**config.mk**
```make
export PLATFORM = asap7
export DESIGN_NAME = pixel_stream_receiver_flat
export DESIGN_NICKNAME = d
export VERILOG_FILES = /design/src/rtl/pixel_stream_receiver_if.sv /design/src/rtl/pixel_stream_receiver.sv /design/src/flat_wrapper.sv
export SDC_FILE = /design/constraint.sdc
export NUM_CORES = 1
export LEC_CHECK = 0
export ABC_AREA = 1
export BUFFER_PORTS_ARGS = -buffer_cell BUFx2_ASAP7_75t_R
export CORE_MARGIN = 2.5
export CORE_UTILIZATION = 58
export CORNER = BC
export CTS_CLUSTER_SIZE = 8
export DETAILED_ROUTE_END_ITERATION = 12
export PLACE_DENSITY = 0.81
export SLEW_MARGIN = 5
export SYNTH_ARGS = -nofsm -noshare
export SYNTH_HDL_FRONTEND = slang
export SYNTH_SLANG_ARGS = --single-unit
```
**constraint.sdc**
```tcl
# times in ps, capacitances in fF
create_clock -name in_stream_aclk -period 350 [get_ports in_stream_aclk]
set_clock_uncertainty 20 [all_clocks]
set_input_delay 70 -clock in_stream_aclk [delete_from_list [all_inputs] [get_ports in_stream_aclk]]
set_output_delay 70 -clock in_stream_aclk [all_outputs]
set_load 5 [all_outputs]
```
**src/rtl/pixel_stream_receiver_if.sv**
```systemverilog
// pixel_stream_receiver_if
// AXI4-Stream bundle carrying 32-bit RGBX pixels from a source to a sink.
// Signals:
//   tdata  [31:0] pixel {R[31:24], G[23:16], B[15:8], pad[7:0]}
//   tkeep  [3:0]  byte enables, 4'hF for a well-formed beat
//   tlast         end of frame, final pixel only
//   tuser         start of frame, pixel (0,0) only
//   tvalid        source has a beat
//   tready        sink accepts the beat
// Modports: master drives the payload and tvalid, slave drives tready.
interface pixel_stream_receiver_if;
  logic [31:0] tdata;
  logic [3:0]  tkeep;
  logic        tlast;
  logic        tuser;
  logic        tvalid;
  logic        tready;

  modport master (
    output tdata, tkeep, tlast, tuser, tvalid,
    input  tready
  );

  modport slave (
    input  tdata, tkeep, tlast, tuser, tvalid,
    output tready
  );
endinterface

```
**src/rtl/pixel_stream_receiver.sv**
```systemverilog
// pixel_stream_receiver
// AXI4-Stream video sink. Tracks the frame position from tuser/tlast,
// folds every pixel of a frame into an order-sensitive checksum and
// reports framing and keep errors.
// Ports:
//   in_stream_aclk  clock, all logic on its rising edge
//   axi_resetn      asynchronous active-low reset
//   in_stream       pixel stream (slave side)
//   enable          run request, sampled in IDLE and at frame completion
//   clear_err       clears the sticky error flags and drop_count
//   pix_x, pix_y    position of the next expected pixel
//   frame_done      one-cycle pulse per completed frame
//   frame_checksum  checksum of the last completed frame
//   frame_count     completed frames, wraps
//   drop_count      beats discarded while seeking SOF, saturates
//   err_sof         sticky: tuser seen mid-frame
//   err_eof         sticky: tlast early or missing
//   err_keep        sticky: tkeep != 4'hF on an accepted beat
//
// state       | meaning
// ------------+----------------------------------------------------
// ST_IDLE     | stopped, tready low, waiting for enable
// ST_SEEK_SOF | discarding beats until one carries tuser
// ST_IN_FRAME | receiving pixels of a frame
module pixel_stream_receiver #(
  parameter int X_SIZE = 640,
  parameter int Y_SIZE = 480
) (
  input  logic                          in_stream_aclk,
  input  logic                          axi_resetn,
  pixel_stream_receiver_if.slave        in_stream,
  input  logic                          enable,
  input  logic                          clear_err,
  output logic [9:0]                    pix_x,
  output logic [8:0]                    pix_y,
  output logic                          frame_done,
  output logic [31:0]                   frame_checksum,
  output logic [15:0]                   frame_count,
  output logic [15:0]                   drop_count,
  output logic                          err_sof,
  output logic                          err_eof,
  output logic                          err_keep
);

  typedef enum logic [1:0] {
    ST_IDLE     = 2'd0,
    ST_SEEK_SOF = 2'd1,
    ST_IN_FRAME = 2'd2
  } state_t;

  localparam logic [9:0] X_LAST = 10'(X_SIZE - 1);
  localparam logic [8:0] Y_LAST = 9'(Y_SIZE - 1);

  state_t      state, state_nxt;
  logic [31:0] acc, acc_nxt;
  logic [9:0]  pix_x_nxt;
  logic [8:0]  pix_y_nxt;
  logic        frame_done_nxt;
  logic [31:0] frame_checksum_nxt;
  logic [15:0] frame_count_nxt;
  logic [15:0] drop_count_nxt;
  logic        err_sof_nxt, err_eof_nxt, err_keep_nxt;

  logic        beat;
  logic        sof_pixel;
  logic        framed;
  logic        drop_evt;
  logic        set_sof, set_eof, set_keep;
  logic [9:0]  cur_x;
  logic [8:0]  cur_y;
  logic [31:0] acc_beat;
  logic        is_final;
  logic [15:0] drop_base;

  assign in_stream.tready = (state != ST_IDLE);
  assign beat             = in_stream.tvalid & in_stream.tready;

  // A tuser beat is pixel (0,0) whether it opens a frame or resyncs one,
  // so the position and accumulator restart from the beat itself.
  assign sof_pixel = beat & in_stream.tuser;
  assign cur_x     = sof_pixel ? 10'd0 : pix_x;
  assign cur_y     = sof_pixel ? 9'd0  : pix_y;
  assign acc_beat  = sof_pixel ? in_stream.tdata
                               : ({acc[30:0], acc[31]} ^ in_stream.tdata);
  assign is_final  = (cur_x == X_LAST) && (cur_y == Y_LAST);
  assign set_keep  = beat & (in_stream.tkeep != 4'hF);

  always_comb begin
    state_nxt          = state;
    acc_nxt            = acc;
    pix_x_nxt          = pix_x;
    pix_y_nxt          = pix_y;
    frame_done_nxt     = 1'b0;
    frame_checksum_nxt = frame_checksum;
    frame_count_nxt    = frame_count;
    framed             = 1'b0;
    drop_evt           = 1'b0;
    set_sof            = 1'b0;
    set_eof            = 1'b0;

    case (state)
      ST_IDLE: begin
        if (enable) state_nxt = ST_SEEK_SOF;
      end
      ST_SEEK_SOF: begin
        if (beat) begin
          if (in_stream.tuser) framed   = 1'b1;
          else                 drop_evt = 1'b1;
        end
      end
      ST_IN_FRAME: begin
        if (beat) begin
          framed  = 1'b1;
          set_sof = in_stream.tuser;
        end
      end
      default: state_nxt = ST_IDLE;
    endcase

    if (framed) begin
      if (is_final) begin
        // Completion wins over tlast checking: a missing tlast is only flagged.
        set_eof            = ~in_stream.tlast;
        frame_checksum_nxt = acc_beat;
        frame_done_nxt     = 1'b1;
        frame_count_nxt    = frame_count + 16'd1;
        acc_nxt            = 32'd0;
        pix_x_nxt          = 10'd0;
        pix_y_nxt          = 9'd0;
        state_nxt          = enable ? ST_SEEK_SOF : ST_IDLE;
      end else if (in_stream.tlast) begin
        set_eof   = 1'b1;
        acc_nxt   = 32'd0;
        pix_x_nxt = 10'd0;
        pix_y_nxt = 9'd0;
        state_nxt = ST_SEEK_SOF;
      end else begin
        acc_nxt   = acc_beat;
        state_nxt = ST_IN_FRAME;
        if (cur_x == X_LAST) begin
          pix_x_nxt = 10'd0;
          pix_y_nxt = cur_y + 9'd1;
        end else begin
          pix_x_nxt = cur_x + 10'd1;
          pix_y_nxt = cur_y;
        end
      end
    end

    // Set beats clear in the same cycle: the clear applies first.
    drop_base      = clear_err ? 16'd0 : drop_count;
    drop_count_nxt = (drop_evt && drop_base != 16'hFFFF) ? drop_base + 16'd1
                                                         : drop_base;
    err_sof_nxt    = (err_sof  & ~clear_err) | set_sof;
    err_eof_nxt    = (err_eof  & ~clear_err) | set_eof;
    err_keep_nxt   = (err_keep & ~clear_err) | set_keep;
  end

  always_ff @(posedge in_stream_aclk or negedge axi_resetn) begin
    if (!axi_resetn) begin
      state          <= ST_IDLE;
      acc            <= 32'd0;
      pix_x          <= 10'd0;
      pix_y          <= 9'd0;
      frame_done     <= 1'b0;
      frame_checksum <= 32'd0;
      frame_count    <= 16'd0;
      drop_count     <= 16'd0;
      err_sof        <= 1'b0;
      err_eof        <= 1'b0;
      err_keep       <= 1'b0;
    end else begin
      state          <= state_nxt;
      acc            <= acc_nxt;
      pix_x          <= pix_x_nxt;
      pix_y          <= pix_y_nxt;
      frame_done     <= frame_done_nxt;
      frame_checksum <= frame_checksum_nxt;
      frame_count    <= frame_count_nxt;
      drop_count     <= drop_count_nxt;
      err_sof        <= err_sof_nxt;
      err_eof        <= err_eof_nxt;
      err_keep       <= err_keep_nxt;
    end
  end

endmodule

```
**src/flat_wrapper.sv**
```systemverilog
// flat-port wrapper written by rule: the top's interface ports become plain ports
module pixel_stream_receiver_flat 
#(
  parameter int X_SIZE = 640,
  parameter int Y_SIZE = 480
)
  (in_stream_aclk, axi_resetn, enable, clear_err, pix_x, pix_y, frame_done, frame_checksum, frame_count, drop_count, err_sof, err_eof, err_keep, in_stream_tdata, in_stream_tkeep, in_stream_tlast, in_stream_tuser, in_stream_tvalid, in_stream_tready);
  pixel_stream_receiver_if in_stream_i ();
  input  logic in_stream_aclk;
  input  logic axi_resetn;
  input  logic enable;
  input  logic clear_err;
  output logic [9:0] pix_x;
  output logic [8:0] pix_y;
  output logic frame_done;
  output logic [31:0] frame_checksum;
  output logic [15:0] frame_count;
  output logic [15:0] drop_count;
  output logic err_sof;
  output logic err_eof;
  output logic err_keep;
  input wire logic [$bits(in_stream_i.tdata)-1:0] in_stream_tdata;
  input wire logic [$bits(in_stream_i.tkeep)-1:0] in_stream_tkeep;
  input wire logic [$bits(in_stream_i.tlast)-1:0] in_stream_tlast;
  input wire logic [$bits(in_stream_i.tuser)-1:0] in_stream_tuser;
  input wire logic [$bits(in_stream_i.tvalid)-1:0] in_stream_tvalid;
  output wire logic [$bits(in_stream_i.tready)-1:0] in_stream_tready;
  assign in_stream_i.tdata = in_stream_tdata;
  assign in_stream_i.tkeep = in_stream_tkeep;
  assign in_stream_i.tlast = in_stream_tlast;
  assign in_stream_i.tuser = in_stream_tuser;
  assign in_stream_i.tvalid = in_stream_tvalid;
  assign in_stream_tready = in_stream_i.tready;
  pixel_stream_receiver #(.X_SIZE(X_SIZE), .Y_SIZE(Y_SIZE)) u_core (.in_stream_aclk(in_stream_aclk), .axi_resetn(axi_resetn), .in_stream(in_stream_i), .enable(enable), .clear_err(clear_err), .pix_x(pix_x), .pix_y(pix_y), .frame_done(frame_done), .frame_checksum(frame_checksum), .frame_count(frame_count), .drop_count(drop_count), .err_sof(err_sof), .err_eof(err_eof), .err_keep(err_keep));
endmodule
```
## After elaboration in Yosys (flattened, before gate mapping)

Cells that the tools add are included.

- Input bits: 43
- Output and inout port bits: 88
- Word-level logic and storage cells: 75
- Register bits after elaboration: 121

- Muxes and demuxes: 33
- Add/subtract/negate cells: 4
- Bitwise operators: 12
- Reductions and logical operators: 7
- Equality and inequality tests: 8

Operator list:

| operator | count |
|---|---|
| 2-to-1 mux 32 bit | 3 |
| 2-to-1 mux 10 bit | 4 |
| 2-to-1 mux 9 bit | 4 |
| adder 16 x 1 -> 16 bit (second input constant) | 2 |
| 2-to-1 mux 16 bit | 2 |
| XOR 32 bit | 1 |
| != test 16 bit (second input constant) | 1 |
| 2-to-1 mux 1 bit | 14 |
| adder 10 x 1 -> 10 bit (second input constant) | 1 |
| equality test 10 bit (second input constant) | 1 |
| adder 9 x 1 -> 9 bit (second input constant) | 1 |
| equality test 9 bit (second input constant) | 1 |
| 2-to-1 mux 2 bit | 4 |
| AND 1 bit | 6 |
| != test 4 bit (second input constant) | 1 |
| case mux 2 bit (2 select lines) | 1 |
| AND reduction 2 bit | 2 |
| != test 3 x 2 -> 1 bit (second input constant) | 1 |
| OR 1 bit | 3 |
| equality test 2 x 1 -> 1 bit (second input constant) | 1 |
| equality test 2 bit (second input constant) | 1 |
| logical AND 1 bit | 2 |
| zero test 2 bit | 1 |
| != test 2 x 1 -> 1 bit (second input constant) | 1 |
| 4 further kinds | 5 |

## Longest topological paths before layout

Gate-level depths: netlist of the first run.

- Depth in word-level cells: 9
- Depth in mapped cells: 12
- Gate-level depth less buffers: 12

## Worst setup path before layout of the first run

OpenSTA, ideal clock, no wires.

- Kind: input to register
- From: input port in_stream_tvalid
- To: register u_core.frame_count[0]
- Path buffers: 1
- Data arrival time: 264.8 ps
- Stages on the path: 9
- Setup slack: 50.5 ps
- Required time: 315.3 ps
- Setup time: 14.7 ps
- Cells stage by stage: INVx2 AOI21x1 AOI21x1 NAND2x1 NOR3x2 NAND3x2 NOR2x2 BUFx3 XOR2x2

- Cells in the longest elaborated chain, start to end: 6
- Elaborated cells on any way between the ends: 11
- Those cells by class: eq/ne (2); mux (5); bitwise (2); reduce/logical (2)

RTL lines:

| what | RTL line | RTL |
|---|---|---|
| start, declared | flat_wrapper.sv:26 | `input wire logic [$bits(in_stream_i.tvalid)-1:0] in_stream_tvalid;` |
| AND 1 bit (*) | pixel_stream_receiver.sv:76 | `assign beat = in_stream.tvalid & in_stream.tready;` |
| AND 1 bit | pixel_stream_receiver.sv:80 | `assign sof_pixel = beat & in_stream.tuser;` |
| 2-to-1 mux 10 bit or 2-to-1 mux 9 bit (tied branches) | pixel_stream_receiver.sv:81, pixel_stream_receiver.sv:82 |  |
| equality test 10 bit or equality test 9 bit (tied branches) | pixel_stream_receiver.sv:85 | `assign is_final = (cur_x == X_LAST) && (cur_y == Y_LAST);` |
| logical AND 1 bit | pixel_stream_receiver.sv:85 |  |
| AND reduction 2 bit (no source line) (*) | -- |  |
| end signal, assigned | pixel_stream_receiver.sv:179 | `frame_count <= frame_count_nxt;` |
| end, declared | pixel_stream_receiver.sv:38 | `output logic [15:0] frame_count,` |

Mark *: on every way between the ends. The rest lies on a longest branch, timed or not.
A chain may end at the register's enable or synchronous reset.

## Worst setup path after layout of the first run

- From: register u_core.state[0]
- To: register u_core.pix_y[7]

- Cells in the longest elaborated chain, start to end: 8
- Elaborated cells on any way between the ends: 17
- Those cells by class: add/sub (1); eq/ne (4); mux (8); bitwise (2); reduce/logical (2)

RTL lines:

| what | RTL line | RTL |
|---|---|---|
| start, declared | pixel_stream_receiver.sv:54 | `state_t state, state_nxt;` |
| start signal, assigned | pixel_stream_receiver.sv:173 | `state <= state_nxt;` |
| nonzero test 2 bit | pixel_stream_receiver.sv:75 | `assign in_stream.tready = (state != ST_IDLE);` |
| AND 1 bit | pixel_stream_receiver.sv:76 |  |
| AND 1 bit | pixel_stream_receiver.sv:80 |  |
| 2-to-1 mux 9 bit or 2-to-1 mux 10 bit (tied branches) | pixel_stream_receiver.sv:82, pixel_stream_receiver.sv:81 |  |
| adder 9 x 1 -> 9 bit or equality test 10 bit (tied branches) | pixel_stream_receiver.sv:142, pixel_stream_receiver.sv:85, pixel_stream_receiver.sv:140 |  |
| 2-to-1 mux 9 bit | pixel_stream_receiver.sv:140 | `if (cur_x == X_LAST) begin` |
| 2-to-1 mux 9 bit | pixel_stream_receiver.sv:131 | `end else if (in_stream.tlast) begin` |
| 2-to-1 mux 9 bit | pixel_stream_receiver.sv:121 | `if (is_final) begin` |
| end signal, assigned | pixel_stream_receiver.sv:176 | `pix_y <= pix_y_nxt;` |
| end, declared | pixel_stream_receiver.sv:35 | `output logic [8:0] pix_y,` |

Several ways; a longest one is shown, not always the timed one.

==> summary.md, run 1 <==
| Metric | Value |
|---|---|
| Largest family of logic cells by synthesized area | `simple AND/OR/NAND/NOR gates` |
| P_leak | `0.0672 uW` |
| Vias post-DR | `7100` |
| Fin nets | `1017` |
| Tightest Pin Transition | `142 ps` |
| GRT Total Usage | `0.0787` |
| Complex-gate fraction of the synthesized area | `0.175` |
| Overflow after GRT | `0` |
| Core box area | `170 sq um` |
| Share of cells above drive strength 1 | `0.278` |
| Total Neg Setup Slack | `0 ps` |
| Distinct cell type count after synthesis | `31` |
| Row cnt | `48` |
| Die Span Y | `18.2 um` |
| Worst vdd ir | `5.47 mV` |
| Fin worst setup slack | `34.2 ps` |
| Fillers | `896` |
| Clock H-tree levels | `4` |
| Levels on crit path | `9` |
| Crit-path cells | `AOI21x1 > AOI21x1 > NAND2x2 > NOR3x2 > NAND3x2 > BUFx3 > AND2x2 > OAI21x1 > OAI21x1` |
| Total Wirelength | `2100 um` |
| First-pass GRT wire length | `3350 um` |
| Slew Limit Fails | `0` |
| Synth area leaders | `DFFASRHQNx1 46%, AO21x1 6.3%, INVx1 6.3%` |
| Endpoints failing hold | `0` |
| Area share of fa/ha/maj cells after synthesis | `0` |
| CTS tree | `done` |
| Crit path max fanout | `36` |
| Clock buffer count from CTS | `17` |
| Placed cell count | `1051` |
| Vias in the first global route | `6553` |
| DRT antenna net count | `0` |
| Post-DP HPWL | `1620 um` |
| Area of the multi-input gates | `45.5 sq um` |
| Count of hold-fix buffers inserted at cts | `0` |
| Crit end category | `flop` |
| Fin crit period | `316 ps` |
| Setup Viol. Count Final | `0` |
| Top-area cell type share of the netlist area | `0.456` |
| Pwr per Cell Area | `14400 nW/um^2` |
| CP arrival | `341 ps` |
| Largest net degree at the start of global routing | `57` |
| Diodes inserted | `0` |
| Final worst path period share | `0.902` |
| Power Total | `1770 uW` |
| DR WL/cell | `1.94 um` |
| Slew headroom | `0.557` |
| # clock sinks | `121` |
| Die area | `330 sq um` |
| Startpoint Class | `flop` |
| Setup WS pre-CTS | `10.3 ps` |
| Detailed Routing Iterations Pass 1 | `3` |
| R2R depth | `9` |
| Synthesis-to-finish area growth | `22.1%` |
| Buffers and inverters on the worst path | `1` |
| # DRC | `0` |
| Final non-filler cell total | `1083` |
| Buffers on Ports | `130` |
| Post CTS Setup Buffer Count | `0` |
| Post-synthesis sequential area ratio | `0.456` |
| Slowest cell on crit path | `DFFASRHQNx1` |
| DIE WIDTH | `18.2 um` |
| Post-synthesis simple-gate area fraction | `0.182` |
| Initial core utilization | `0.591` |
| CTS clk-pin slew, worst paths | `11 ps` |
| Yosys top cell by area | `DFFASRHQNx1` |
| Critical path class | `reg2reg` |
| Cells after Synth | `718` |
| CP max stage delay | `57 ps` |
| Initial DRC Count | `171` |
| Root Buffer | `BUFx4` |
| Worst hold path type | `in2async` |
| Storage cell area | `45.9 sq um` |
| CP delay by family, top | `simple AND/OR/NAND/NOR gates` |
| Number of max-cap violations | `0` |
| Req. time, crit path | `375 ps` |
| RSZ-0062 raised after global routing | `no` |
| Gates resized, CTS repair | `0` |
| Vias/cell | `6.56` |
| Status | `completed` |
| Finished Cell Area | `123 sq um` |
| Synthesized area | `101 sq um` |
| Worst skew pair latency | `62 ps` |
| Yosys reg bits | `121` |
| Worst-case clock buffer depth | `2` |
| Mean post-synth cell area | `0.140 sq um` |
| Syn. warnings | `1` |
| Ports | `131` |
| Area post-placement | `118 sq um` |
| Fmax | `3.17 GHz` |
| Xor and xnor area share after synthesis | `0.0960` |
| Gpl congestion | `0.543` |
## cells in the mapped netlist, drive strengths merged
cell type and number:
NAND3 10, AO21 73, NOR2 73, NOR3 7
OA22 1, AOI21 15, OAI21 25, NAND2 53
TIEHI 1, AND2 19, XOR2 25, OA21 4
AO32 39, XNOR2 35, OR4 3, AO22 4
AND4 3, INV 148, DFFASRHQN 121, BUF 33
OAI22 6, AND3 20
## final cells by class
cell class,count,share of cell area
Tap cell,96,0.0228
Timing Repair Buffer,150,0.0944
Clock buffer,23,0.0366
Sequential cell,121,0.373
Clock inverter,9,0.00594
Tie cell,121,0.0431
Inverter,148,0.0529
Multi-Input combinational cell,415,0.371
## power by group
group	internal, uW	total, uW	leakage [uW]	switching, uW
Clock	369	597	0.00476	228
Combinational	271	584	0.0488	313
Sequential	527	585	0.0137	57.9
Total	1170	1770	0.0672	598
## state kept, by name (all words and copies together) (netlist names)
name,cells
u_core.err_eof,1
u_core.pix_y,9
u_core.err_sof,1
u_core.frame_done,1
u_core.drop_count,16
u_core.err_keep,1
u_core.state,2
u_core.pix_x,10
u_core.frame_checksum,32
u_core.frame_count,16
u_core.acc,32
## worst reg2reg max path: stages (launching register included)
cell         delay [ps]
DFFASRHQNx1          57
AOI21x1              39
AOI21x1              25
NAND2x2              22
NOR3x2               21
NAND3x2              18
BUFx3                36
AND2x2               38
OAI21x1              13
OAI21x1              11
## metal layers
layer | global-route usage | vias up | wire, um | part of all wire
M7 | 0 | - | 0 | 0
M6 | 0 | 0 | 0 | 0
M5 | 0.0240 | 0 | 94 | 0.045
M4 | 0.0387 | 95 | 279 | 0.13
M3 | 0.148 | 462 | 971 | 0.46
M2 | 0.177 | 3869 | 750 | 0.36
M1 | - | 2674 | - | -
## worst paths after layout
| kind | start | to | slack, ps |
|---|---|---|---|
| max | u_core.state[0] | u_core.pix_y[7] | 34 |
| min | axi_resetn | u_core.frame_checksum[22] | 8 |
| max reg2reg | u_core.state[0] | u_core.pix_y[7] | 34 |
| min reg2reg | u_core.frame_count[8] | u_core.frame_count[8] | 20 |
| max in group asynchronous | axi_resetn | u_core.drop_count[9] | 225 |
| min in group in_stream_aclk | in_stream_tvalid | u_core.err_keep | 9 |
## layout by cell type (no fill, tap or decap), drive strengths merged
cell type and count:
AND2 19, AO21 73, AOI21 15, INV 157
OAI22 6, AO22 4, OA21 4, OAI21 25
DFFASRHQN 121, XNOR2 35, NOR2 73, BUF 173
OR4 3, NAND2 53, AND3 20, NOR3 7
TIEHI 121, AND4 3, OA22 1, AO32 39
NAND3 10, XOR2 25
## cell families after synthesis
group | count (synthesis)
AND/OR/NAND/NOR | 188
buffers and inverters | 181
AO/OA/AOI/OAI | 167
flip-flops | 121
XOR/XNOR | 60
other | 1
## per-stage QoR
step | utilization | hold WS, ps
4_1_cts | 0.722 | 7.84
6_report | 0.722 | 8.41
3_3_place_gp | 0.692 | 18.3
2_1_floorplan | - | 16.9
3_5_place_dp | 0.692 | 18.4
5_1_grt | 0.722 | 7.15
Power figures use the tool's default switching activity.
==> run 2: changes to the inputs <==
==> constraint.sdc (replaced) <==
# times in ps, capacitances in fF
create_clock -name in_stream_aclk -period 350 [get_ports in_stream_aclk]
set_clock_uncertainty 20 [all_clocks]
set_input_delay 17.5 -clock in_stream_aclk [delete_from_list [all_inputs] [get_ports in_stream_aclk]]
set_output_delay 17.5 -clock in_stream_aclk [all_outputs]
set_load 5 [all_outputs]
==> run 2 against run 1 <==
  * Combinational power grew 20%
  * Clock power increased by 6.9%
  * Power is 8.9% higher
  * Core utilization grew 5.3 points
  * Cell area grew 7.4%
  * Via count grew 7.2%
  * Sequential share of layout area shrank 2.6 points
  * Cell count grew 11%
  * Register-to-register slack worse by 14 ps
==> summary.md, run 2 (same netlist as run 1, synthesis figures left out) <==
| Metric | Value |
|---|---|
| Status | `completed` |
| Number of max-cap violations | `0` |
| Vias/cell | `6.32` |
| CP arrival | `356 ps` |
| Fmax | `3.03 GHz` |
| Clock buffer count from CTS | `17` |
| Final non-filler cell total | `1204` |
| Buffers on Ports | `130` |
| RSZ-0062 raised after global routing | `no` |
| Crit end category | `flop` |
| Gpl congestion | `0.548` |
| Worst skew pair latency | `62 ps` |
| Crit path max fanout | `49` |
| Detailed Routing Iterations Pass 1 | `4` |
| Fin crit period | `330 ps` |
| Worst-case clock buffer depth | `2` |
| Diodes inserted | `0` |
| Gates resized, CTS repair | `0` |
| Post-DP HPWL | `1570 um` |
| Worst hold path type | `in2reg` |
| Total Wirelength | `2300 um` |
| Slew Limit Fails | `0` |
| Vias post-DR | `7611` |
| Synthesis-to-finish area growth | `31.2%` |
| CTS tree | `done` |
| Clock H-tree levels | `4` |
| Vias in the first global route | `7059` |
| Ports | `131` |
| Largest registers | `u_core.acc x32, u_core.frame_checksum x32` |
| Die Span Y | `18.2 um` |
| Area of the multi-input gates | `45.5 sq um` |
| Req. time, crit path | `376 ps` |
| Core box area | `170 sq um` |
| Initial DRC Count | `147` |
| P_leak | `0.0727 uW` |
| Most common cell after layout, fill and taps aside | `BUFx2` |
| DIE WIDTH | `18.2 um` |
| Setup Viol. Count Final | `0` |
| Total Neg Setup Slack | `0 ps` |
| GRT Total Usage | `0.0860` |
| Root Buffer | `BUFx4` |
| Fin nets | `1138` |
| DR WL/cell | `1.91 um` |
| Slew headroom | `0.328` |
| # clock sinks | `121` |
| Most frequent cells in the layout | `255 x BUFx2, 146 x INVx1, 121 x DFFASRHQNx1, 121 x TIEHIx1, 73 x AO21x1` |
| CTS clk-pin slew, worst paths | `12 ps` |
| Endpoints failing hold | `0` |
| Pwr per Cell Area | `14600 nW/um^2` |
| Tightest Pin Transition | `215 ps` |
| Share of cells above drive strength 1 | `0.356` |
| Critical path class | `reg2reg` |
| Fillers | `802` |
| Placed cell count | `1045` |
| Fin worst setup slack | `20.3 ps` |
| Final worst path period share | `0.942` |
| Largest net degree at the start of global routing | `62` |
| Setup WS pre-CTS | `16.0 ps` |
| # DRC | `0` |
| Startpoint Class | `flop` |
| Initial core utilization | `0.591` |
| Storage cell area | `45.9 sq um` |
| Worst vdd ir | `5.07 mV` |
| Row cnt | `48` |
| First-pass GRT wire length | `3650 um` |
| Overflow after GRT | `0` |
| Die area | `330 sq um` |
| DRT antenna net count | `0` |
[run 2: critical path: stages (launching register included)]
cell	delay (ps)
DFFASRHQNx1	49
INVx1	15
AND2x2	21
NOR2x1	11
NOR2x1	35
INVx1	29
BUFx6f	30
NOR2x2	38
INVx1	28
NAND2x1	11
NAND2x1	11
[run 2: path summary, 6_finish.rpt]
check,startpoint,end,slack [ps],cells past startpoint
setup / recovery,u_core.state[1],u_core.frame_count[14],20,10
hold reg to reg,u_core.frame_count[8],u_core.frame_count[8],19,1
max in group asynchronous,axi_resetn,u_core.drop_count[12],229,6
min in group asynchronous,axi_resetn,u_core.frame_checksum[25],7,7
hold / removal,in_stream_tdata[16],u_core.frame_checksum[16],3,6
setup reg to reg,u_core.state[1],u_core.frame_count[14],20,10
[run 2: through the flow]
step	total power [uW]	hold WS (ps)	util	area, sq um
after floorplan	1080	-19.4	-	106
after global placement	1170	18.1	0.688	117
after detailed placement	1170	18.1	0.688	117
after CTS	1910	0.525	0.774	132
after global routing	1980	0.390	0.776	132
final	1920	3.15	0.776	132
[run 2: power breakdown]
| group | switching (uW) | internal (uW) |
|---|---|---|
| Clock | 227 | 411 |
| Combinational | 344 | 354 |
| Sequential | 58.4 | 527 |
[run 2: layer usage]
layer	routed length, um	part of all wire	vias to the layer above	global-route usage
M1	-	-	2916	-
M2	769	0.33	4005	0.188
M3	1100	0.48	603	0.172
M4	344	0.15	87	0.0387
M5	86	0.037	0	0.0216
M6	0	0	0	0
M7	0	0	-	0
[run 2: cell type report]
cell class	instances	share of cell area
sequential	121	0.348
timing repair buffer	271	0.154
clock buffer	25	0.0380
multi-input combinational	415	0.345
tie	121	0.0401
inverter	148	0.0493
clock inverter	7	0.00453
tap	96	0.0212
[run 2: what timing repair did]
action                     4_1_cts  5_1_grt
setup endpoints to repair        0        2
setup buffers                    0        2
hold buffers                   125        0
hold endpoints to repair       159        0
==> run 3: changes to the inputs <==
--- a/config.mk
+++ b/config.mk
@@ -13,6 +13,7 @@
 export CTS_CLUSTER_SIZE = 8
 export DETAILED_ROUTE_END_ITERATION = 12
 export PLACE_DENSITY = 0.81
+export RECOVER_POWER = 100
 export SLEW_MARGIN = 5
 export SYNTH_ARGS = -nofsm -noshare
 export SYNTH_HDL_FRONTEND = slang
==> run 3 against run 2 <==
  * First-iteration DRC count fell by 7.5%
  * Flip-flop and latch count stayed put
  * Routed wire length unchanged
==> summary.md, run 3 (same netlist as run 1, synthesis figures left out) <==
| Metric | Value |
|---|---|
| Vias/cell | `6.34` |
| Initial DRC Count | `136` |
| Clock buffer count from CTS | `17` |
| Synthesis-to-finish area growth | `30.8%` |
| Worst-case clock buffer depth | `2` |
| Slew headroom | `0.333` |
| CTS tree | `done` |
| Overflow after GRT | `0` |
| Gpl congestion | `0.548` |
| Slew Limit Fails | `0` |
| DR WL/cell | `1.91 um` |
| Storage cell area | `45.9 sq um` |
| Status | `completed` |
| First-pass GRT wire length | `3650 um` |
| Post-DP HPWL | `1570 um` |
| Crit-path cells | `AOI21x1 > BUFx6f > AOI21x1 > NAND2x1 > NOR3x1 > NAND3x2 > BUFx3 > NAND2x1 > NAND2x1 > OAI21x1 > BUFx2 > NAND2x1 > BUFx2` |
| Critical path class | `reg2reg` |
| Fillers | `808` |
| Largest net degree at the start of global routing | `62` |
| DRT antenna net count | `0` |
| Total Neg Setup Slack | `0 ps` |
| Pwr per Cell Area | `14600 nW/um^2` |
| RSZ-0062 raised after global routing | `no` |
| CP arrival | `359 ps` |
| Root Buffer | `BUFx4` |
| Crit path max fanout | `36` |
| Worst vdd ir | `5.06 mV` |
| Initial core utilization | `0.591` |
| Core box area | `170 sq um` |
| P_leak | `0.0724 uW` |
| Row cnt | `48` |
| Detailed Routing Iterations Pass 1 | `4` |
| CP max stage delay | `58 ps` |
| # clock sinks | `121` |
| Buffers on Ports | `130` |
| Area post-placement | `117 sq um` |
| Fin nets | `1138` |
| # DRC | `0` |
| Most frequent cells in the layout | `262 x BUFx2, 146 x INVx1, 121 x DFFASRHQNx1, 121 x TIEHIx1, 73 x AO21x1` |
| Vias in the first global route | `7059` |
| Worst hold path type | `in2reg` |
| Fmax | `3.03 GHz` |
| Largest registers | `u_core.acc x32, u_core.frame_checksum x32` |
| Die Span Y | `18.2 um` |
| Die area | `330 sq um` |
| Worst skew pair latency | `63 ps` |
| Crit end category | `flop` |
| Gates resized, CTS repair | `0` |
| Startpoint Class | `flop` |
| Endpoints failing hold | `0` |
| GRT Total Usage | `0.0860` |
| Finished Cell Area | `132 sq um` |
| Worst path most repeated cell | `NAND2x1` |
| Total Wirelength | `2300 um` |
| Buffers and inverters on the worst path | `4` |
| Vias post-DR | `7635` |
| CP delay by family, top | `simple AND/OR/NAND/NOR gates` |
| Setup Viol. Count Final | `0` |
| Share of cells above drive strength 1 | `0.356` |
| Req. time, crit path | `379 ps` |
| Most common cell after layout, fill and taps aside | `BUFx2` |
| Area of the multi-input gates | `45.4 sq um` |
| Number of max-cap violations | `0` |
| Tightest Pin Transition | `213 ps` |
| Worst R2R Setup Slack | `20 ps` |
| Clock H-tree levels | `4` |
| Diodes inserted | `0` |
| Final worst path period share | `0.943` |
| Fin crit period | `330 ps` |
| Slowest cell on crit path | `DFFASRHQNx1` |
| CTS clk-pin slew, worst paths | `12 ps` |
| DIE WIDTH | `18.2 um` |
| Ports | `131` |
run 3: cell type report:
type                    count  area share
well taps                  96      0.0213
clock inverters             7     0.00454
repair buffers            271       0.153
multi-input cells         415       0.345
inverters                 148      0.0494
tie cells                 121      0.0402
clock buffers              25      0.0381
flip-flops and latches    121       0.349
run 3: where the power goes:
part,total [uW],switching [uW],internal (uW)
clock network,639,227,412
registers,586,58.4,527
logic,696,344,352
total,1920,629,1290
run 3: through the flow:
| stage | hold slack, ps | total power [uW] | std cells | util | setup slack [ps] |
|---|---|---|---|---|---|
| 2_1_floorplan | -19.4 | 1080 | 838 | - | 64.9 |
| 3_3_place_gp | 18.1 | 1170 | 1045 | 0.688 | 21.2 |
| 3_5_place_dp | 18.1 | 1170 | 1045 | 0.688 | 16.0 |
| 4_1_cts | 0.525 | 1910 | 1202 | 0.774 | 12.4 |
| 5_1_grt | 0.390 | 1980 | 1204 | 0.774 | 8.36 |
| 6_report | 2.57 | 1920 | 1204 | 0.774 | 19.9 |
run 3: worst paths after layout:
path                                  startpoint  depth (start not counted)                         to
setup / recovery                 u_core.state[0]                         13            u_core.state[0]
hold / removal               in_stream_tdata[16]                          6  u_core.frame_checksum[16]
setup reg to reg                 u_core.state[0]                         13            u_core.state[0]
hold reg to reg            u_core.frame_count[8]                          1      u_core.frame_count[8]
max in group asynchronous             axi_resetn                          6      u_core.drop_count[12]
min in group asynchronous             axi_resetn                          7  u_core.frame_checksum[25]
run 3: metal layers:
| layer | vias up | global-route usage | wire (um) |
|---|---|---|---|
| M1 | 2917 | - | - |
| M2 | 4048 | 0.188 | 771 |
| M3 | 580 | 0.172 | 1100 |
| M4 | 90 | 0.0387 | 341 |
| M5 | 0 | 0.0216 | 85 |
| M6 | 0 | 0 | 0 |
| M7 | - | 0 | 0 |
run 3: what timing repair did:
action	in CTS	in global routing
endpoints found under the hold margin	159	0
setup buffers	0	2
hold buffers	125	0
setup endpoints to repair	0	2
run 3: worst reg2reg max path, delay by kind of cell (launching register included):
family                 cells  stage delay [ps]
AOI/OAI and AO/OA          3               39
buffers and inverters      4               78
DFF                        1               58
and+or+nand+nor            6              123
